## config.mk

```make
export PLATFORM = ihp-sg13g2
export DESIGN_NAME = led_breath_pwm
export DESIGN_NICKNAME = d
export VERILOG_FILES = /design/src/rtl/led_breath_pwm.sv
export SDC_FILE = /design/constraint.sdc
export NUM_CORES = 1
export LEC_CHECK = 0
export BUFFER_PORTS_ARGS = -buffer_cell sg13g2_buf_2
export CORE_ASPECT_RATIO = 0.75
export CORE_MARGIN = 30
export CORE_UTILIZATION = 50
export CTS_CLUSTER_DIAMETER = 100
export DETAILED_ROUTE_END_ITERATION = 12
export PLACE_DENSITY = 0.79
export SYNTH_ARGS = -nofsm -noshare
export SYNTH_HDL_FRONTEND = slang
export SYNTH_SLANG_ARGS = --single-unit
```

## constraint.sdc

```tcl
create_clock -name clk -period 1.4 [get_ports clk]
set_input_delay 0.14 -clock clk [delete_from_list [all_inputs] [get_ports clk]]
set_output_delay 0.14 -clock clk [all_outputs]
set_load 0.05 [all_outputs]
```

## src/rtl/led_breath_pwm.sv

```systemverilog
// led_breath_pwm: PWM dimmer for a 4-LED water-lamp pattern with a triangular breathing ramp or steady full brightness.
// Pattern, mode and brightness only change at PWM frame boundaries so each frame is glitch-free.
module led_breath_pwm #(
    parameter logic [7:0] PWM_CNT_MAX     = 8'd15,
    parameter logic [7:0] FRAMES_PER_STEP = 8'd2
) (
    input  logic       clk,
    input  logic       rst,
    input  logic [3:0] led_state_in,
    input  logic       mode_breath,
    output logic [3:0] n_led_out,
    output logic       frame_done,
    output logic [7:0] duty
);
    typedef enum logic [1:0] {RISE, FALL, HOLD} state_t;
    localparam logic [7:0] DUTY_MAX = PWM_CNT_MAX + 8'd1;
    state_t     state, state_next;
    logic [7:0] pwm_cnt, frame_cnt, duty_next;
    logic [3:0] pattern_q;
    logic       frame_end, step_tick;
    assign frame_end = pwm_cnt == PWM_CNT_MAX;
    assign step_tick = frame_end && frame_cnt == FRAMES_PER_STEP - 8'd1;
    always_ff @(posedge clk or posedge rst) begin
        if (rst) begin
            pwm_cnt    <= 8'd0;
            frame_cnt  <= 8'd0;
            pattern_q  <= 4'b0000;
            n_led_out  <= 4'b1111;
            frame_done <= 1'b0;
        end else begin
            pwm_cnt    <= frame_end ? 8'd0 : pwm_cnt + 8'd1;
            frame_cnt  <= step_tick ? 8'd0 : frame_end ? frame_cnt + 8'd1 : frame_cnt;
            pattern_q  <= frame_end ? led_state_in : pattern_q;
            n_led_out  <= ~(pattern_q & {4{pwm_cnt < duty}});
            frame_done <= frame_end;
        end
    end
    always_ff @(posedge clk or posedge rst) begin
        if (rst) begin
            state <= RISE;
            duty  <= 8'd0;
        end else begin
            state <= state_next;
            duty  <= duty_next;
        end
    end
    // Steady mode wins over the ramp; leaving HOLD keeps full brightness until the next step.
    always_comb begin
        state_next = state;
        duty_next  = duty;
        if (frame_end && !mode_breath) begin
            state_next = HOLD;
            duty_next  = DUTY_MAX;
        end else if (frame_end && state == HOLD) begin
            state_next = FALL;
        end else if (step_tick && state == RISE && duty != DUTY_MAX) begin
            duty_next  = duty + 8'd1;
            state_next = (duty_next == DUTY_MAX) ? FALL : RISE;
        end else if (step_tick && state == FALL && duty != 8'd0) begin
            duty_next  = duty - 8'd1;
            state_next = (duty_next == 8'd0) ? RISE : FALL;
        end
    end
endmodule

```

==> results of run 1 <==
## worst reg2reg max path, delay by kind of cell, from the launching register on
| kind | cells | stage delay (ps) |
|---|---|---|
| DFF | 1 | 190 |
| muxes | 1 | 190 |
| buffers and inverters | 1 | 150 |
| and+or+nand+nor | 4 | 630 |
| AOI/OAI and AO/OA | 1 | 70 |
## power by group
| part | switching [mW] | internal [mW] | total (mW) |
|---|---|---|---|
| Clock | 0.240 | 0.262 | 0.502 |
| Sequential | 0.00898 | 1.36 | 1.37 |
| Combinational | 0.0659 | 0.0456 | 0.112 |
## cells in the final DEF, fill, tap and decap left out
master,instances
nor2b_1,3
nor3_1,2
inv_1,21
mux2_2,3
nand4_1,3
buf_2,28
inv_2,1
nor2_1,7
dfrbpq_2,10
nand2b_1,7
xnor2_1,11
or3_2,1
a22oi_1,2
and3_1,3
nand3_1,10
buf_4,9
buf_1,29
and2_1,8
nand2_2,1
nor4_2,3
and4_1,2
o21ai_1,12
nand2_1,7
or2_1,3
or3_1,7
a21oi_2,1
nor4_1,3
dfrbpq_1,25
or4_1,2
a221oi_1,3
a21oi_1,9
xor2_1,5
mux2_1,8
nand3b_1,2
## layer usage
| layer | track usage, % | share of wire, % | vias to the layer above |
|---|---|---|---|
| Metal1 | - | - | 799 |
| Metal2 | 9.36 | 53 | 599 |
| Metal3 | 6.80 | 45 | 22 |
| Metal4 | 0 | 2.0 | 0 |
| Metal5 | 0 | 0 | - |
## repair_timing
action	4_1_cts	5_1_grt
hold endpoints to repair	0	0
pin swaps	1	2
endpoints found under the setup margin	2	9
setup buffers	0	3
resized for setup	0	6
## worst max-delay path by stage
stage / depth (start not counted) / to
2_1_floorplan: 7 / duty[3]$_DFFE_PP0P_
3_5_place_dp: 7 / duty[3]$_DFFE_PP0P_
3_3_place_gp: 7 / duty[7]$_DFFE_PP0P_
6_report: 7 / duty[3]$_DFFE_PP0P_
4_1_cts: 6 / duty[3]$_DFFE_PP0P_
5_1_grt: 7 / duty[3]$_DFFE_PP0P_
## sequential cells by signal, indices dropped and copies added, names as in the netlist
| register | flops |
|---|---|
| frame_done | 1 |
| duty | 8 |
| pwm_cnt | 8 |
| frame_cnt | 8 |
| n_led_out | 4 |
| pattern_q | 4 |
| state | 2 |
## per-stage QoR
stage / total power [mW] / setup WS (ps) / instance area [sq um] / hold WS (ps)
CTS: 1.99 / 29.6 / 3890 / 97.9
global placement: 1.49 / 69.8 / 3720 / 266
global route: 2.05 / -46.7 / 3920 / 81.9
floorplan: 1.46 / -73.3 / 3370 / 254
finish: 1.98 / 58.5 / 3920 / 105
detailed placement: 1.49 / 10.5 / 3720 / 266
## logic make-up (layout without fill, tap and decap cells)
family | after synthesis | after routing | share of synthesized area (%)
compound gates | 27 | 27 | 7.92
xor+xnor | 16 | 16 | 6.95
buf+inv | 23 | 88 | 4.72
flops | 35 | 35 | 51.3
mux | 11 | 11 | 6.13
simple gates | 74 | 74 | 23.0
## area by class of cell
type,count,area (sq um)
inverters,17,94.3
clock buffers,11,145
fillers,346,2480
flip-flops and latches,35,1730
multi-input cells,128,1480
clock inverters,5,27.2
repair buffers,55,450
==> out/qor.yml, run 1 <==
wl_per_cell_microns: 22.2
netlist.top_cell.by_area: "dfrbpq_1"
synthesis.area_sq_um: 3340
p_per_area_nw_per_um2: 505
fmax_mhz: 745
holdPathStages: 2
start_util_pct: 52.2
layout.cells.non_filler: 251
die_y_microns: 131
synth_cells: 186
clkTransAtPathRegs_ps: 50
track_usage_pct: 3.98
finalSetupViolCount: 0
syn_nets: 193
maxSlewViolCount: 0
worstHoldStart: "led_state_in[3]"
cts-root-buf: "buf_4"
fin_skew_ps: 9.84
regToRegStartpoint: "frame_cnt[3]$_DFFE_PP0P_"
area_delta_synth_final_pct: 17.4
period_needed_ps: 1340
startpoint: "frame_cnt[3]$_DFFE_PP0P_"
dr.pass1.iters: 4
cp_max_fo: 5
fp-row-count: 18
core-area_sq_um: 6400
syn_area_per_cell_sq_um: 18.0
cp_top_family: "simple AND/OR/NAND/NOR gates"
reg2reg_slack_ps: 60
num_antenna_cells: 0
cts_hold_buffers: 0
io_buffer_count: 19
dp.cells: 232
grt_overflow: 0
layout-drive-gt1-share_pct: 22.7
cts_made_buffers: 9
cp-start-kind: "flip-flop"
routabilityCongestion: 0.484
ys_seq_area_share_pct: 51.3
drc_errors: 0
synthDistinctLibCells: 32
synthTopCellsByCount: "dfrbpq_1 (35), inv_1 (16), o21ai_1 (12)"
cp_common_cell: "nor4_2"
ir_drop_mv: 2.78
cts_tree: "done"
synth_warnings: 1
synth.most_common_cell: "dfrbpq_1"
vias: 1420
first_iter_violations: 69
reg2regPathDepth: 7
relSlewSlack_pct: 91.7
wl_metal3_mm: 2.52
nNetsFinal: 253
drv_fanout: 0
wirelength_mm: 5.57
grt_max_degree: 9
synth_top_cell_area_share_pct: 51.3
cpPeakStageDelay_ps: 190
slowest_stage: "dfrbpq_2"
grt_pass1_vias: 1514
grt_pass1_wl_mm: 8.98
synthTopCellsByArea: "dfrbpq_1 (51%), xnor2_1 (4.8%), mux2_1 (4.3%), o21ai_1 (3.3%), a21oi_1 (2.7%)"
antenna_found_initial: 0
die_x_microns: 154
worstPathArrival_ps: 1450
worstHoldEndpoint: "pattern_q[3]$_DFFE_PP0P_"
wl_metal2_mm: 2.93
leakagePower_nw: 173
design.die.area_sq_um: 20200
cts_buffer_depth: 2
crit_chain: "nor4_2, nand4_1, nor4_2, buf_2, mux2_2, or3_1, a21oi_2"
hold_viol: 0
status: "completed"
n_tap_cell: 0
worst_pin_slew_ps: 207
vias_per_cell: 5.66
synthFlopType: "dfrbpq_1"
crit_buf_inv: 1
hp-class: "in -> reg"
path_class: "reg -> reg"
h-tree-depth: 3
fin_crit_sh_pct: 95.8
rsz0062_at_grt: "yes"
tns_ps: 0
drv_cap: 0
crit_required_ps: 1510
dp_hpwl_mm: 4.40
dr_wl_metal4_microns: 112
io_pins: 20
clk_latency_ps: 230
drtAntennaViolNets: 0
clkSinkCount: 35
reg2reg_to: "duty[3]$_DFFE_PP0P_"
crit_path_end_kind: "flip-flop"
finish.utilization_pct: 61.3
ys_seq_elements: 35
No activity file was read; power rests on OpenSTA's default activity.
==> inputs of run 2 (changes only) <==
--- a/config.mk
+++ b/config.mk
@@ -5,6 +5,7 @@
 export SDC_FILE = /design/constraint.sdc
 export NUM_CORES = 1
 export LEC_CHECK = 0
+export ABC_AREA = 1
 export BUFFER_PORTS_ARGS = -buffer_cell sg13g2_buf_2
 export CORE_ASPECT_RATIO = 0.75
 export CORE_MARGIN = 30
@@ -12,6 +13,7 @@
 export CTS_CLUSTER_DIAMETER = 100
 export DETAILED_ROUTE_END_ITERATION = 12
 export PLACE_DENSITY = 0.79
+export SETUP_SLACK_MARGIN = 0.02
 export SYNTH_ARGS = -nofsm -noshare
 export SYNTH_HDL_FRONTEND = slang
 export SYNTH_SLANG_ARGS = --single-unit
==> run 2 against run 1 <==
Against the previous run: sequential cell count unchanged; synthesized area up 0.43%; clock skew shrank 3.5 ps; utilization up 0.74 points; clock power is 4.6% lower; maximum frequency grew 1.2%; combinational power rose by 75%; die area rose by 0.25%; cell count increased by 12%; critical path type unchanged.
==> out/qor.yml, run 2 <==
status: "completed"
start_util_pct: 52.4  # +0.23 points
synthesis.area_sq_um: 3360  # +0.43%
synth_cells: 218  # +17%
finalSetupViolCount: 0  # unchanged
hp-class: "in -> reg"
largest_registers: "duty (8), frame_cnt (8), pwm_cnt (8)"
die_x_microns: 155  # +0.13%
io_pins: 20  # unchanged
cts_made_buffers: 9  # unchanged
fin_skew_ps: 6.34  # -3.50 ps
leakagePower_nw: 170  # -1.8%
core-area_sq_um: 6400  # unchanged
finalInstanceArea_sq_um: 3970  # +1.2%
synthDistinctLibCells: 25  # -22%
synthFlopType: "dfrbpq_1"
tns_ps: 0  # unchanged
crit_chain: "nand2_2, nor3_2, nand2_2, buf_8, nor3_2, nand2_2, nor2_2, nand4_1, xnor2_1"
register_area_sq_um: 1730  # -0.31%
num_antenna_cells: 0  # unchanged
finalPower_mw: 2.07  # +4.7%
clk_latency_ps: 220  # about the same
cp_max_fo: 4  # -1
hold_viol: 0  # unchanged
antenna_found_initial: 0  # unchanged
drv_cap: 0  # unchanged
dpl_worst_slack_ps: 12.6  # +2.11 ps
h-tree-depth: 3  # unchanged
cts-root-buf: "buf_4"
nNetsFinal: 285  # +13%
grt_pass1_vias: 1580  # +4.4%
crit_required_ps: 1510  # about the same
layout.cells.non_filler: 281  # +12%
n_tap_cell: 0  # unchanged
design.die.area_sq_um: 20200  # +0.25%
syn_area_per_cell_sq_um: 15.4  # -14%
netlist.top_cell.by_area: "dfrbpq_1"
period_needed_ps: 1330  # -15.6 ps
drv_fanout: 0  # unchanged
drtAntennaViolNets: 0  # unchanged
cts_tree: "done"
fmax_mhz: 754  # +1.2%
holdPathStages: 2  # unchanged
synthTopCellsByArea: "dfrbpq_1 (51%), nand2_1 (9.1%), xnor2_1 (5.2%), inv_1 (4.9%), o21ai_1 (3.5%)"
io_buffer_count: 19  # unchanged
dp_hpwl_mm: 4.68  # +6.3%
dp.cells: 254  # +9.5%
reg2regPathDepth: 9  # +2
grt_overflow: 0  # unchanged
fp-row-count: 18  # unchanged
cp_common_cell: "nand2_2"
worst_pin_slew_ps: 250  # +43.0 ps
fin_crit_sh_pct: 94.7  # -1.1 points
synth_top_cell_area_share_pct: 51.1  # -0.22 points
clkSinkCount: 35  # unchanged
grt_pass1_wl_mm: 9.55  # +6.4%
layout-drive-gt1-share_pct: 24.2  # +1.5 points
n_fill_cell: 365  # +5.5%
drc_errors: 0  # unchanged
synth_warnings: 1  # unchanged
crit_path_end_kind: "flip-flop"
cts_buffer_depth: 2  # unchanged
layout_commonest_cell: "nand2_1"
ir_drop_mv: 3.42  # +23%
wl_per_cell_microns: 21.7  # -2.2%
place_area_sq_um: 3650  # -1.7%
worstPathArrival_ps: 1430  # -20 ps
synth.most_common_cell: "nand2_1"
maxSlewViolCount: 0  # unchanged
die_y_microns: 131  # +0.11%
cp-start-kind: "flip-flop"
ys_seq_elements: 35  # unchanged
cts_hold_buffers: 0  # unchanged
vias_per_cell: 5.57  # -1.6%
relSlewSlack_pct: 90.0  # -1.7 points
vias: 1565  # +10%
hold_slack_ps: 122  # +17.6 ps
routabilityCongestion: 0.475  # -1.8%
slowest_stage: "dfrbpq_2"
path_class: "reg -> reg"
mostFrequentLayoutCells: "nand2_1 (39), inv_1 (34), dfrbpq_1 (28)"
clkTransAtPathRegs_ps: 40  # about the same
grt_max_degree: 9  # unchanged
ys_seq_area_share_pct: 51.1  # -0.22 points
rsz0062_at_grt: "yes"
dr.pass1.iters: 4  # unchanged
synthTopCellsByCount: "nand2_1 (42), dfrbpq_1 (35), inv_1 (30)"
syn_nets: 225  # +17%
cpPeakStageDelay_ps: 210  # +20 ps
finish.utilization_pct: 62.0  # +0.74 points
setup_ws_ps: 74.1  # +15.6 ps
first_iter_violations: 86  # +25%
track_usage_pct: 4.20  # +0.22 points
multi_input_area_sq_um: 1440  # -2.3%
area_delta_synth_final_pct: 18.3
wirelength_mm: 6.09  # +9.5%
p_per_area_nw_per_um2: 522  # +3.4%
## run 2: cell types whose count changed after synthesis, moves of 5 or more
cell	delta
nor2_1	+7
inv_1	+14
nor3_1	+5
or3_1	-7
mux2_1	-8
nand2_1	+35
## run 2: final cells by class
type / instances / area share (%)
Sequential cell: 35 / 43.5
Clock buffer: 9 / 3.29
Timing Repair Buffer: 51 / 11.5
Clock inverter: 5 / 0.685
Inverter: 33 / 4.80
Multi-Input combinational cell: 148 / 36.3
## run 2: what timing repair did
item	4_1_cts	5_1_grt
setup buffers	1	12
endpoints found under the setup margin	2	13
endpoints found under the hold margin	0	0
resized for setup	0	19
pin swaps	1	14
## run 2: path summary, 6_finish.rpt
kind / startpoint / end / slack, ps
max: pwm_cnt[0]$_DFF_PP0_ / frame_cnt[7]$_DFFE_PP0P_ / 70
min: led_state_in[3] / pattern_q[3]$_DFFE_PP0P_ / 120
max reg2reg: pwm_cnt[0]$_DFF_PP0_ / frame_cnt[7]$_DFFE_PP0P_ / 70
min reg2reg: frame_cnt[7]$_DFFE_PP0P_ / frame_cnt[7]$_DFFE_PP0P_ / 270
max in group asynchronous: rst / duty[2]$_DFFE_PP0P_ / 790
min in group asynchronous: rst / state[1]$_DFFE_PP0P_ / 290
## run 2: worst max-delay path: cells and delay by family, from the launching register on
kind                   cells  cell delay (ps)
AND/OR/NAND/NOR            7              770
flip-flops                 1              210
XOR/XNOR                   1              120
buffers and inverters      1              110
## run 2: cell families (layout without fill, tap and decap cells)
family | Yosys count | after routing | synth area share [%]
compound gates | 31 | 31 | 8.80
flops | 35 | 35 | 51.1
mux | 4 | 4 | 2.38
xor+xnor | 13 | 13 | 5.62
buf+inv | 35 | 98 | 6.65
simple gates | 100 | 100 | 25.5
## run 2: power breakdown
group	total (mW)	internal (mW)	switching (mW)
registers	1.40	1.38	0.0204
clock network	0.479	0.246	0.233
logic	0.196	0.0717	0.124
total	2.07	1.69	0.378
## run 2: routing by layer
metal | GRT usage [%] | wire, microns | vias to the layer above
Metal3 | 7.06 | 2690 | 45
Metal1 | - | - | 848
Metal5 | 0 | 0 | -
Metal2 | 10.0 | 3240 | 672
Metal4 | 0 | 159 | 0
